File: src/rtl/axis_video_rx.sv
// -----------------------------------------------------------------------------
// axis_video_rx
//
// AXI-Stream video receiver at the ingress of the 3DNR core. It waits for a
// start-of-frame beat (tuser[0]), tags each accepted pixel with its x/y raster
// position, and presents it on a single registered valid/ready output stage.
// Line-length and SOF framing errors are flagged with one-cycle pulses.
//
// Parameters
//   DW   : pixel data width
//   UW   : tuser width (only bit 0 = SOF is used)
//   HRES : active pixels per line
//   VRES : active lines per frame
//   XW   : x coordinate width (2^XW > HRES)
//   YW   : y coordinate width (2^YW > VRES)
//
// Ports
//   clk, rstn                  : clock, synchronous active-low reset
//   s_axis_t{data,user,last}   : input beat, SOF on tuser[0], EOL on tlast
//   s_axis_tvalid / tready     : input handshake
//   pix_data, pix_x, pix_y     : registered pixel and its coordinates
//   pix_sof, pix_eol           : first pixel of frame / last pixel of line
//   pix_valid / pix_ready      : output handshake
//   frame_done                 : pulse after the last pixel of a frame
//   err_sof                    : pulse on an unexpected SOF
//   err_early_eol              : pulse on tlast before x = HRES-1
//   err_late_eol               : pulse on missing tlast at x = HRES-1
//   frame_cnt                  : completed frames, wraps
// -----------------------------------------------------------------------------
module axis_video_rx #(
    parameter int DW   = 24,
    parameter int UW   = 1,
    parameter int HRES = 1920,
    parameter int VRES = 1080,
    parameter int XW   = 12,
    parameter int YW   = 12
) (
    input  logic          clk,
    input  logic          rstn,
    input  logic [DW-1:0] s_axis_tdata,
    input  logic [UW-1:0] s_axis_tuser,
    input  logic          s_axis_tlast,
    input  logic          s_axis_tvalid,
    output logic          s_axis_tready,
    output logic [DW-1:0] pix_data,
    output logic [XW-1:0] pix_x,
    output logic [YW-1:0] pix_y,
    output logic          pix_sof,
    output logic          pix_eol,
    output logic          pix_valid,
    input  logic          pix_ready,
    output logic          frame_done,
    output logic          err_sof,
    output logic          err_early_eol,
    output logic          err_late_eol,
    output logic [15:0]   frame_cnt
);

    typedef enum logic [1:0] {
        WAIT_SOF  = 2'd0,
        ACTIVE    = 2'd1,
        DRAIN_EOL = 2'd2
    } state_t;

    localparam logic [XW-1:0] X_LAST = XW'(HRES - 1);
    localparam logic [YW-1:0] Y_LAST = YW'(VRES - 1);

    state_t          state_reg, state_next;
    // x_reg/y_reg hold the coordinate the next accepted beat will receive
    logic [XW-1:0]   x_reg, x_next;
    logic [YW-1:0]   y_reg, y_next;

    logic [DW-1:0]   pix_data_reg;
    logic [XW-1:0]   pix_x_reg;
    logic [YW-1:0]   pix_y_reg;
    logic            pix_sof_reg, pix_eol_reg, pix_valid_reg;
    logic            frame_done_reg, err_sof_reg, err_early_reg, err_late_reg;
    logic [15:0]     frame_cnt_reg;

    logic            accept;
    logic            sof_in;
    logic            load_beat;     // beat is written to the output stage
    logic [XW-1:0]   cur_x;         // coordinate assigned to this beat
    logic [YW-1:0]   cur_y;
    logic            eol_out;
    logic            sof_err, early_err, late_err;
    logic            line_end, frame_end;

    // Single output register stage: a new beat may enter whenever the stage
    // is empty or being emptied this cycle.
    assign s_axis_tready = rstn & (~pix_valid_reg | pix_ready);
    assign accept        = s_axis_tvalid & s_axis_tready;
    assign sof_in        = s_axis_tuser[0];

    always_comb begin
        state_next = state_reg;
        x_next     = x_reg;
        y_next     = y_reg;
        cur_x      = x_reg;
        cur_y      = y_reg;
        load_beat  = 1'b0;
        eol_out    = 1'b0;
        sof_err    = 1'b0;
        early_err  = 1'b0;
        late_err   = 1'b0;
        line_end   = 1'b0;
        frame_end  = 1'b0;

        if (accept) begin
            case (state_reg)
                WAIT_SOF: begin
                    // Non-SOF beats are silently consumed until sync
                    if (sof_in) begin
                        load_beat = 1'b1;
                        cur_x     = '0;
                        cur_y     = '0;
                    end
                end
                ACTIVE: begin
                    load_beat = 1'b1;
                    if (sof_in && (x_reg != '0 || y_reg != '0)) begin
                        sof_err = 1'b1;
                        cur_x   = '0;
                        cur_y   = '0;
                    end
                end
                DRAIN_EOL: begin
                    if (sof_in) begin
                        // A new frame starts inside the overlong line
                        load_beat = 1'b1;
                        sof_err   = 1'b1;
                        cur_x     = '0;
                        cur_y     = '0;
                    end else if (s_axis_tlast) begin
                        line_end   = 1'b1;
                        state_next = ACTIVE;
                    end
                end
                default: state_next = WAIT_SOF;
            endcase
        end

        // Line-length checks for any beat that reaches the output
        if (load_beat) begin
            state_next = ACTIVE;
            if (s_axis_tlast) begin
                eol_out   = 1'b1;
                line_end  = 1'b1;
                early_err = (cur_x != X_LAST);
            end else if (cur_x == X_LAST) begin
                // Line is full but tlast missing: drop the rest of it
                eol_out    = 1'b1;
                late_err   = 1'b1;
                x_next     = cur_x;
                y_next     = cur_y;
                state_next = DRAIN_EOL;
            end else begin
                x_next = cur_x + 1'b1;
                y_next = cur_y;
            end
        end

        if (line_end) begin
            x_next = '0;
            if (cur_y == Y_LAST) begin
                frame_end  = 1'b1;
                y_next     = '0;
                state_next = WAIT_SOF;
            end else begin
                y_next = cur_y + 1'b1;
            end
        end
    end

    always_ff @(posedge clk) begin
        if (!rstn) begin
            state_reg      <= WAIT_SOF;
            x_reg          <= '0;
            y_reg          <= '0;
            pix_data_reg   <= '0;
            pix_x_reg      <= '0;
            pix_y_reg      <= '0;
            pix_sof_reg    <= 1'b0;
            pix_eol_reg    <= 1'b0;
            pix_valid_reg  <= 1'b0;
            frame_done_reg <= 1'b0;
            err_sof_reg    <= 1'b0;
            err_early_reg  <= 1'b0;
            err_late_reg   <= 1'b0;
            frame_cnt_reg  <= '0;
        end else begin
            state_reg      <= state_next;
            x_reg          <= x_next;
            y_reg          <= y_next;
            frame_done_reg <= frame_end;
            err_sof_reg    <= sof_err;
            err_early_reg  <= early_err;
            err_late_reg   <= late_err;
            if (frame_end) begin
                frame_cnt_reg <= frame_cnt_reg + 16'd1;
            end
            // Stage empties or refills whenever it is allowed to move
            if (s_axis_tready) begin
                pix_valid_reg <= load_beat;
            end
            if (load_beat) begin
                pix_data_reg <= s_axis_tdata;
                pix_x_reg    <= cur_x;
                pix_y_reg    <= cur_y;
                pix_sof_reg  <= sof_in;
                pix_eol_reg  <= eol_out;
            end
        end
    end

    assign pix_data      = pix_data_reg;
    assign pix_x         = pix_x_reg;
    assign pix_y         = pix_y_reg;
    assign pix_sof       = pix_sof_reg;
    assign pix_eol       = pix_eol_reg;
    assign pix_valid     = pix_valid_reg;
    assign frame_done    = frame_done_reg;
    assign err_sof       = err_sof_reg;
    assign err_early_eol = err_early_reg;
    assign err_late_eol  = err_late_reg;
    assign frame_cnt     = frame_cnt_reg;

endmodule

File: config.mk
export PLATFORM = asap7
export DESIGN_NAME = axis_video_rx
export DESIGN_NICKNAME = d
export VERILOG_FILES = /design/src/rtl/axis_video_rx.sv
export SDC_FILE = /design/constraint.sdc
export NUM_CORES = 1
export LEC_CHECK = 0
export BUFFER_PORTS_ARGS = -buffer_cell BUFx2_ASAP7_75t_R
export CAP_MARGIN = 20
export CORE_MARGIN = 1.5
export CORE_UTILIZATION = 56
export CORNER = BC
export CTS_CLUSTER_DIAMETER = 25
export DETAILED_ROUTE_END_ITERATION = 8
export PLACE_DENSITY = 0.84
export SYNTH_ARGS = -nofsm -noshare
export SYNTH_HDL_FRONTEND = slang
export SYNTH_SLANG_ARGS = --single-unit
export TNS_END_PERCENT = 30
File: constraint.sdc
# times in ps, capacitances in fF
create_clock -name clk -period 350 [get_ports clk]
set_clock_uncertainty 20 [all_clocks]
set_input_delay 70 -clock clk [delete_from_list [all_inputs] [get_ports clk]]
set_output_delay 70 -clock clk [all_outputs]
set_load 2 [all_outputs]
==> results of run 1 <==
==> placed cells by master (no fill, tap or decap), types with 2 or more instances in the layout <==
| cell type | Yosys | layout |
|---|---|---|
| BUFx2 | 32 | 101 |
| OA21x2 | 16 | 16 |
| DFFHQNx1 | 97 | 97 |
| XOR2x2 | 5 | 5 |
| BUFx4 | 0 | 9 |
| AOI21x1 | 4 | 4 |
| AND5x1 | 4 | 4 |
| AND2x2 | 36 | 36 |
| OR3x1 | 27 | 27 |
| OR4x1 | 23 | 23 |
| AND3x1 | 20 | 20 |
| AO32x1 | 3 | 3 |
| AND2x4 | 2 | 2 |
| OA211x2 | 40 | 40 |
| OAI21x1 | 14 | 14 |
| OR2x2 | 33 | 33 |
| NOR3x1 | 2 | 2 |
| AO21x1 | 13 | 13 |
| XNOR2x2 | 9 | 9 |
| INVx1 | 89 | 89 |
| NOR2x1 | 15 | 15 |
| AND4x1 | 10 | 10 |
| BUFx3 | 6 | 7 |
| CKINVDCx6p67 | 0 | 3 |
| NAND2x1 | 21 | 21 |
| AOI211x1 | 2 | 2 |
| OAI22x1 | 20 | 20 |
| OR5x1 | 7 | 7 |
==> per-layer routing <==
| metal | vias to the layer above | part of all wire, % | track usage, % |
|---|---|---|---|
| M7 | - | 0 | 0 |
| M6 | 0 | 0 | 0 |
| M5 | 0 | 3.2 | 2.72 |
| M4 | 49 | 11 | 2.40 |
| M3 | 355 | 46 | 16.7 |
| M2 | 2770 | 39 | 21.6 |
| M1 | 2027 | - | - |
==> cell usage after synthesis (10+ instances only) <==
cell type and count:
DFFHQNx1 97, INVx1 89, OA211x2 40, AND2x2 36
OR2x2 33, BUFx2 32, OR3x1 27, OR4x1 23
NAND2x1 21, AND3x1 20, OAI22x1 20, OA21x2 16
NOR2x1 15, OAI21x1 14, AO21x1 13, AND4x1 10
==> kinds of logic (layout without fill, tap and decap cells) <==
kind of cell / after synthesis / count (layout)
and+or+nand+nor: 201 / 201
buffers and inverters: 128 / 214
AOI/OAI and AO/OA: 113 / 113
DFF: 97 / 97
xor gates and xnor gates: 14 / 14
==> power breakdown <==
part | switching, µW | total [µW] | internal [µW]
sequential | 5.06 | 432 | 427
clock | 173 | 293 | 120
combinational | 46.0 | 89.0 | 43.0
==> metrics by stage <==
step,total power (µW),hold slack [ps],worst slack (ps),cell area (µm²)
2_1_floorplan,517,25.8,75.0,69.5
3_3_place_gp,536,27.7,39.0,77.0
3_5_place_dp,537,27.7,36.3,77.0
4_1_cts,817,13.3,65.2,79.8
5_1_grt,835,12.4,72.2,79.8
6_report,814,14.4,68.2,79.8
==> worst register-to-register path: cells and delay by family, from the launching register on <==
family	cells	stage delay (ps)
AO/OA/AOI/OAI	3	117
flip-flops	1	45
buffers and inverters	1	21
AND/OR/NAND/NOR	1	78
==> final cells by class <==
class                           instances  share of cell area, %
Inverter                               89                   4.88
Sequential cell                        97                   35.5
Clock inverter                          6                   1.77
Timing Repair Buffer                  109                   10.2
Multi-Input combinational cell        328                   43.1
Clock buffer                           10                   1.70
Tap cell                               80                   2.93
==> worst paths after layout <==
path | to | slack [ps] | depth (start not counted)
setup / recovery | pix_data[10]$_SDFFE_PN0P_ | 68 | 5
hold / removal | err_early_eol$_SDFF_PN0_ | 14 | 2
setup reg to reg | pix_data[10]$_SDFFE_PN0P_ | 68 | 5
hold reg to reg | frame_cnt[13]$_SDFFE_PN0P_ | 29 | 2
==> flow_summary_export.csv, run 1 <==
group,metric,value,unit
run_status,outcome,"complete, no violations",
synth,synth_comb_area_leader,"simple AND/OR/NAND/NOR gates",
timing,slew_viol_final,0,
global_routing,grt_pass1_wl,2.30,mm
layout,drive_gt1_share,41.8,%
floorplanning,initial_core_util,57.9,%
job,drv_cap,0,
global_routing,track_usage,8.87,%
synth,async_flop_share,0,%
layout,diodes,0,
worst_setup_path,path_max_fanout,53,
timing,max_freq,3550,MHz
synth,synth_seq_cells,97,
synth,synth-main-ff-cell,"DFFHQNx1",
synth,syn_area,69.5,µm²
detailed_routing,ant_nets,0,
clocking,path_clk_slew,25,ps
worst_setup_path,cpPeakStageDelay,45,ps
clocking,cts_sinks,97,
layout,final_core_util,66.4,%
detailed_routing,dr_wl_m3,670,µm
synth,synth_seq_area_share,40.7,%
timing,tightest_slew,187,ps
placement,gp_congestion,0.541,
detailed_routing,wl_m2,566,µm
clocking,cts_hold_buf,0,
worst_setup_path,cp-startpoint,"pix_valid$_SDFFE_PN0P_",
worst_setup_path,worstSetupPathType,"reg -> reg",
detailed_routing,num_vias,5201,
floorplanning,die_h,14.1,µm
detailed_routing,wl_per_cell,2.01,µm
layout,layout.nets,664,
synth,syn-num-nets,583,
worst_setup_path,worstPathRequired,379,ps
layout,multi_input_area,34.4,µm²
synth,synth_fa_ha_area_share,0,%
layout,ff_latch_area,28.3,µm²
synth,synth_top_area_cell,"DFFHQNx1",
pwr,power.density,10200,nW/µm²
clocking,cts_tree,"built",
detailed_routing,drt_pass1_iterations,4,
clocking,clockRootBuffer,"BUFx4",
synth,synth-xor-area-share,3.23,%
clocking,ctsResizeCount,0,
synth,syn_area_per_cell,0.126,µm²
worst_setup_path,crit_buf_inv,1,
global_routing,grt_max_degree,79,
worst_setup_path,cp_slowest_cell,"DFFHQNx1",
clocking,cts_buffers,9,
detailed_routing,wl,1.45,mm
synth,synth-simple-area-share,26.9,%
global_routing,grt.overflow.total,0,
floorplanning,die-area,200,µm²
synth,yosys_warnings,1,
clocking,htree_levels,3,
worst_setup_path,crit_arrival,311,ps
synth,synth_compound_area_share,19.2,%
synth,yosysTopAreaCellShare,40.7,%
layout,final_cells,719,
global_routing,grt_pass1_vias,4667,
worst_setup_path,crit_family,"compound AO/OA/AOI/OAI gates",
floorplanning,ios,102,
min_path,hold_path_class,"in -> reg",
timing,tns,0,ps
worst_setup_path,end_kind,"flip-flop",
worst_setup_path,cp-start-kind,"flip-flop",
synth,synth.distinct_cells,29,
timing,slew_headroom,41.7,%
timing,fin_crit_sh,80.5,%
detailed_routing,drt_iter0_drc,98,
placement,dp.cells,703,
detailed_routing,drc_errors,0,
floorplanning,rows,40,
floorplanning,core,120,µm²
synth,synth.area.top_cells,"DFFHQNx1 41%, OA211x2 6.7%, INVx1 5.6%",
worst_setup_path,r2r_start,"pix_valid$_SDFFE_PN0P_",
layout,nFillCells,585,
pwr,leakage,0.0506,µW
min_path,hold_path.startpoint,"s_axis_tlast",
layout,largest_register_ffs,24,
worst_setup_path,worst_path_most_repeated_cell,"OA211x2",
clocking,cts_setup_buffers,0,
placement,io_buffers,101,
placement,hpwl,1.04,mm
layout,area_growth,14.7,%
worst_setup_path,worstPathCellList,"OA211x2 > OA211x2 > BUFx6f > OR2x2 > OA211x2",
pwr,peakVddDrop,7.48,mV
floorplanning,die_w,14.1,µm
clocking,clk_latency,52,ps
detailed_routing,dr_wl_m4,161,µm
timing,report.final.setup_viol,0,
synth,synthCells,553,
timing,finalCriticalPeriod,282,ps
timing,hold_viol_final,0,
detailed_routing,viasPerCell,7.23,
timing,rsz0062_at_grt,"false",
clocking,clock_path_buffers,2,
(Power assumes the default switching activity.)
==> run 2, diff against run 1 <==
==> constraint.sdc (replaced) <==
# times in ps, capacitances in fF
create_clock -name clk -period 290 [get_ports clk]
set_clock_uncertainty 20 [all_clocks]
set_input_delay 58 -clock clk [delete_from_list [all_inputs] [get_ports clk]]
set_output_delay 58 -clock clk [all_outputs]
set_load 2 [all_outputs]
==> run 2 against run 1 <==
Net effect:
- cell count increased by 2.9%
- core utilization grew 1.8 points
- critical endpoint is now frame_cnt[2]$_SDFFE_PN0P_
- wire length up 1.3%
- critical path type unchanged
==> flow_summary_export.csv, run 2 (synthesis gave the netlist of run 1 again) <==
group,metric,value,unit
pwr,power.density,12500,nW/µm²
clocking,path_clk_slew,24,ps
clocking,clock_path_buffers,2,
layout,ff_latch_area,28.3,µm²
placement,hpwl,1.08,mm
timing,hold_viol_final,0,
clocking,ctsResizeCount,0,
layout,drive_gt1_share,43.6,%
layout,layout_commonest_cell,"BUFx2",
global_routing,track_usage,9.04,%
detailed_routing,drt_pass1_iterations,4,
detailed_routing,wl_per_cell,1.98,µm
placement,io_buffers,101,
clocking,htree_levels,3,
placement,postPlaceCellArea,79.1,µm²
worst_setup_path,worstPathRequired,311,ps
timing,tightest_slew,87.8,ps
pwr,peakVddDrop,8.58,mV
clocking,cts_buffers,9,
worst_setup_path,rr_endpoint,"frame_cnt[2]$_SDFFE_PN0P_",
layout,area_growth,17.9,%
clocking,cts_sinks,97,
timing,fin_crit_sh,90.3,%
timing,slew_headroom,72.6,%
timing,rsz0062_at_grt,"false",
layout,diodes,0,
timing,max_freq,3820,MHz
worst_setup_path,end_kind,"flip-flop",
global_routing,grt.overflow.total,0,
detailed_routing,wl,1.46,mm
timing,tns,0,ps
layout,largest_register_ffs,24,
layout,layout.nets,685,
global_routing,grt_pass1_wl,2.35,mm
worst_setup_path,cp-start-kind,"flip-flop",
worst_setup_path,cp-endpoint,"frame_cnt[2]$_SDFFE_PN0P_",
detailed_routing,num_vias,5268,
global_routing,grt_pass1_vias,4800,
timing,slew_viol_final,0,
timing,finalCriticalPeriod,262,ps
clocking,cts_tree,"built",
detailed_routing,drt_iter0_drc,135,
floorplanning,die-area,200,µm²
worst_setup_path,r2r_start,"state_reg[0]$_SDFF_PN0_",
worst_setup_path,worstSetupPathType,"reg -> reg",
layout,multi_input_area,34.4,µm²
layout,final_design_area_no_fill,82.0,µm²
layout,mostFrequentLayoutCells,"101 x BUFx2, 97 x DFFHQNx1, 89 x INVx1",
global_routing,grt_max_degree,79,
worst_setup_path,path_max_fanout,12,
floorplanning,die_w,14.1,µm
detailed_routing,viasPerCell,7.12,
worst_setup_path,crit_arrival,283,ps
worst_setup_path,rrSetupSlack,28,ps
worst_setup_path,cp-startpoint,"state_reg[0]$_SDFF_PN0_",
layout,nFillCells,625,
min_path,hold_path_class,"in -> reg",
job,drv_cap,0,
worst_setup_path,r2r_cells,6,
floorplanning,rows,40,
run_status,outcome,"complete, no violations",
clocking,cts_setup_buffers,0,
detailed_routing,drc_errors,0,
clocking,clockRootBuffer,"BUFx4",
floorplanning,die_h,14.1,µm
placement,gp_congestion,0.571,
clocking,clk_latency,51,ps
timing,report.final.setup_viol,0,
floorplanning,initial_core_util,57.9,%
pwr,leakage,0.0542,µW
clocking,cts_hold_buf,0,
floorplanning,ios,102,
detailed_routing,ant_nets,0,
floorplanning,core,120,µm²
-- run 2: worst min-delay path by stage --
stage          slack [ps]                         end                        from  cells past startpoint
6_report                6   pix_data[10]$_SDFFE_PN0P_            s_axis_tdata[10]                      2
5_1_grt                 1    pix_data[6]$_SDFFE_PN0P_             s_axis_tdata[6]                      2
4_1_cts                 4    err_early_eol$_SDFF_PN0_                s_axis_tlast                      2
3_5_place_dp           28       pix_x[2]$_SDFFE_PN0P_       pix_x[2]$_SDFFE_PN0P_                      2
3_3_place_gp           28  frame_cnt[13]$_SDFFE_PN0P_  frame_cnt[13]$_SDFFE_PN0P_                      2
2_1_floorplan          26  frame_cnt[14]$_SDFFE_PN0P_  frame_cnt[14]$_SDFFE_PN0P_                      2
-- run 2: cell type report --
| cell class | instances | area share, % |
|---|---|---|
| clock buffer | 12 | 2.47 |
| clock inverter | 4 | 0.996 |
| inverter | 89 | 4.75 |
| multi-input combinational | 328 | 41.9 |
| timing repair buffer | 130 | 12.5 |
| sequential | 97 | 34.5 |
| tap | 80 | 2.85 |
-- run 2: report_power, final --
part | total (µW) | leakage, µW | internal (µW) | switching (µW)
registers | 521 | 0.0159 | 515 | 5.61
logic | 112 | 0.0361 | 54.6 | 57.2
clock network | 393 | 0.00214 | 201 | 192
total | 1030 | 0.0542 | 770 | 255
-- run 2: routing by layer --
metal  up-vias  wire length, µm  track usage, %
M1        2069                -               -
M5           0               48            3.05
M6           0                0               0
M3         383              673            17.2
M2        2763              588            22.0
M4          53              154            2.06
M7           -                0               0
-- run 2: worst max-delay path, cell delays in order, from the launching register on --
cell and delay, ps:
DFFHQNx1 62, OA21x2 36, AND2x4 22, OR5x1 40, OR2x2 35, OAI21x1 13, AND3x1 21
-- run 2: per-stage QoR --
step | utilization (%) | total power, µW | setup WS (ps) | hold WS, ps | cells
finish | 68.2 | 1030 | 28.0 | 5.59 | 740
global route | 68.2 | 1050 | 23.4 | 1.38 | 740
CTS | 68.2 | 1030 | 31.5 | 3.61 | 740
detailed placement | 65.8 | 653 | 17.2 | 28.1 | 724
global placement | 65.8 | 651 | 19.4 | 27.7 | 724
floorplan | - | 624 | 27.0 | 25.8 | 553
==> run 3, diff against run 2 <==
--- a/config.mk
+++ b/config.mk
@@ -8,11 +8,11 @@
 export BUFFER_PORTS_ARGS = -buffer_cell BUFx2_ASAP7_75t_R
 export CAP_MARGIN = 20
 export CORE_MARGIN = 1.5
-export CORE_UTILIZATION = 56
+export CORE_UTILIZATION = 50
 export CORNER = BC
 export CTS_CLUSTER_DIAMETER = 25
 export DETAILED_ROUTE_END_ITERATION = 8
-export PLACE_DENSITY = 0.84
+export PLACE_DENSITY = 0.77
 export SYNTH_ARGS = -nofsm -noshare
 export SYNTH_HDL_FRONTEND = slang
 export SYNTH_SLANG_ARGS = --single-unit
==> run 3 against run 2 <==
Net effect:
- highest routed layer unchanged
- critical path type unchanged
- wire length up 1.1%
- hold slack got worse by 0.31 ps
- setup slack lost 4.9 ps
- critical endpoint is now frame_cnt[8]$_SDFFE_PN0P_
- global-route usage shrank 0.73 points
- combinational power about the same
- clock power grew 9.2%
- total power grew 3.5%
- maximum frequency fell by 1.8%
- cell area about the same
- first-iteration DRC count decreased by 19%
- non-clock buffer count fell by 1
- die area rose by 9.4%
==> flow_summary_export.csv, run 3 (synthesis gave the netlist of run 1 again) <==
group,metric,value,unit
run_status,outcome,"complete, no violations",
detailed_routing,num_vias,5320,
clocking,clockRootBuffer,"BUFx4",
clocking,cts_sinks,97,
detailed_routing,wl,1.48,mm
worst_setup_path,worstPathRequired,313,ps
placement,hpwl,1.11,mm
global_routing,grt_pass1_wl,2.33,mm
timing,hold_viol_final,0,
pwr,comb_power_share,10.6,%
layout,final_design_area_no_fill,82.0,µm²
floorplanning,initial_core_util,50.9,%
global_routing,top_usage_layer,"M2",
clocking,clock_path_buffers,2,
floorplanning,die_w,14.8,µm
layout,drive_gt1_share,43.6,%
clocking,htree_levels,3,
min_path,hold_path_class,"in -> reg",
pwr,p_seq_share,49.0,%
global_routing,grt_max_degree,79,
clocking,cts_tree,"built",
timing,rsz0062_at_grt,"false",
layout,diodes,0,
global_routing,grt_use_m2,19.3,%
pwr,power.internal,818,µW
detailed_routing,drt_iter0_drc,109,
global_routing,grt.overflow.total,0,
global_routing,track_usage,8.31,%
timing,fin_crit_sh,92.0,%
detailed_routing,viasPerCell,7.14,
layout,area_growth,18.0,%
placement,postPlaceCellArea,79.3,µm²
global_routing,grt_pass1_vias,4885,
job,drv_cap,0,
detailed_routing,wl_per_cell,1.99,µm
timing,hold_slack,5.28,ps
floorplanning,core,137,µm²
pwr,power.total,1060,µW
clocking,path_clk_slew,22,ps
worst_setup_path,worstSetupPathType,"reg -> reg",
placement,gp_congestion,0.574,
floorplanning,die-area,219,µm²
floorplanning,ios,102,
worst_setup_path,crit_arrival,290,ps
min_path,min_path_cells,2,
pwr,p_switching,244,µW
worst_setup_path,worstPathCellList,"OA21x2 > AND2x4 > OR5x1 > OR2x2 > OAI21x1 > OA211x2",
pwr,swShare,23.0,%
timing,max_freq,3750,MHz
layout,layout_commonest_cell,"BUFx2",
timing,tightest_slew,92.7,ps
global_routing,m4_usage,2.54,%
detailed_routing,drt_pass1_iterations,4,
worst_setup_path,end_kind,"flip-flop",
timing,slew_headroom,71.0,%
worst_setup_path,path_max_fanout,15,
pwr,leakage,0.0547,µW
floorplanning,rows,43,
worst_setup_path,cp-start-kind,"flip-flop",
timing,finalCriticalPeriod,267,ps
global_routing,m3_usage,16.2,%
worst_setup_path,r2r_cells,6,
clocking,clk_latency,50,ps
pwr,power.density,12900,nW/µm²
clocking,cts_setup_buffers,0,
worst_setup_path,cp_slowest_cell,"DFFHQNx1",
timing,report.final.setup_viol,0,
pwr,clock_power_share,40.4,%
detailed_routing,ant_nets,0,
layout,mostFrequentLayoutCells,"101 x BUFx2, 97 x DFFHQNx1, 89 x INVx1",
detailed_routing,drc_errors,0,
layout,nFillCells,722,
timing,slew_viol_final,0,
clocking,cts_buffers,9,
worst_setup_path,cpPeakStageDelay,62,ps
clocking,ctsResizeCount,0,
layout,final_core_util,60.0,%
layout,largest_register_ffs,24,
placement,io_buffers,101,
floorplanning,die_h,14.8,µm
pwr,peakVddDrop,4.88,mV
timing,tns,0,ps
clocking,cts_hold_buf,0,
layout,layout.nets,684,
## run 3: cell count changes in the layout (fill, tap and decap cells not counted)
cell / before / now
BUFx3: 23 / 21
INVx6: 0 / 1
BUFx6f: 6 / 7
BUFx4f: 0 / 1
CKINVDCx5p33: 2 / 0
BUFx24: 2 / 3
INVx5: 1 / 0
## run 3: final timing paths
check	from	endpoint	slack, ps
max	state_reg[0]$_SDFF_PN0_	frame_cnt[8]$_SDFFE_PN0P_	23
min	s_axis_tdata[7]	pix_data[7]$_SDFFE_PN0P_	5
max reg2reg	state_reg[0]$_SDFF_PN0_	frame_cnt[8]$_SDFFE_PN0P_	23
min reg2reg	pix_x[11]$_SDFFE_PN0P_	pix_x[11]$_SDFFE_PN0P_	28
## run 3: layer usage
metal / routed length (µm) / part of all wire (%)
M2: 579 / 39
M3: 689 / 47
M4: 171 / 12
M5: 40 / 2.7
M6: 0 / 0
M7: 0 / 0
## run 3: worst max-delay path, delay by kind of cell, from the launching register on
| kind | cells | cell delay, ps |
|---|---|---|
| DFF | 1 | 62 |
| and+or+nand+nor | 3 | 101 |
| AOI/OAI and AO/OA | 3 | 71 |
## run 3: area by class of cell
class	instances	area, µm²	area share (%)
Sequential cell	97	28.3	34.5
Clock buffer	14	2.58	3.15
Multi-Input combinational cell	328	34.4	41.9
Timing Repair Buffer	129	10.2	12.5
Tap cell	86	2.51	3.06
Clock inverter	2	0.190	0.231
Inverter	89	3.89	4.75
## run 3: power groups by stage
| stage | clock (µW) | sequential [µW] | combinational (µW) |
|---|---|---|---|
| floorplan | 0 | 539 | 85.6 |
| global placement | 0 | 541 | 111 |
| detailed placement | 0 | 541 | 112 |
| CTS | 432 | 521 | 112 |
| global route | 448 | 521 | 117 |
| finish | 429 | 521 | 112 |
## run 3: stage by stage
step / setup WS (ps) / cells
finish: 23.1 / 745
global route: 16.3 / 745
CTS: 26.6 / 745
detailed placement: 13.3 / 729
global placement: 17.5 / 729
floorplan: 27.0 / 553
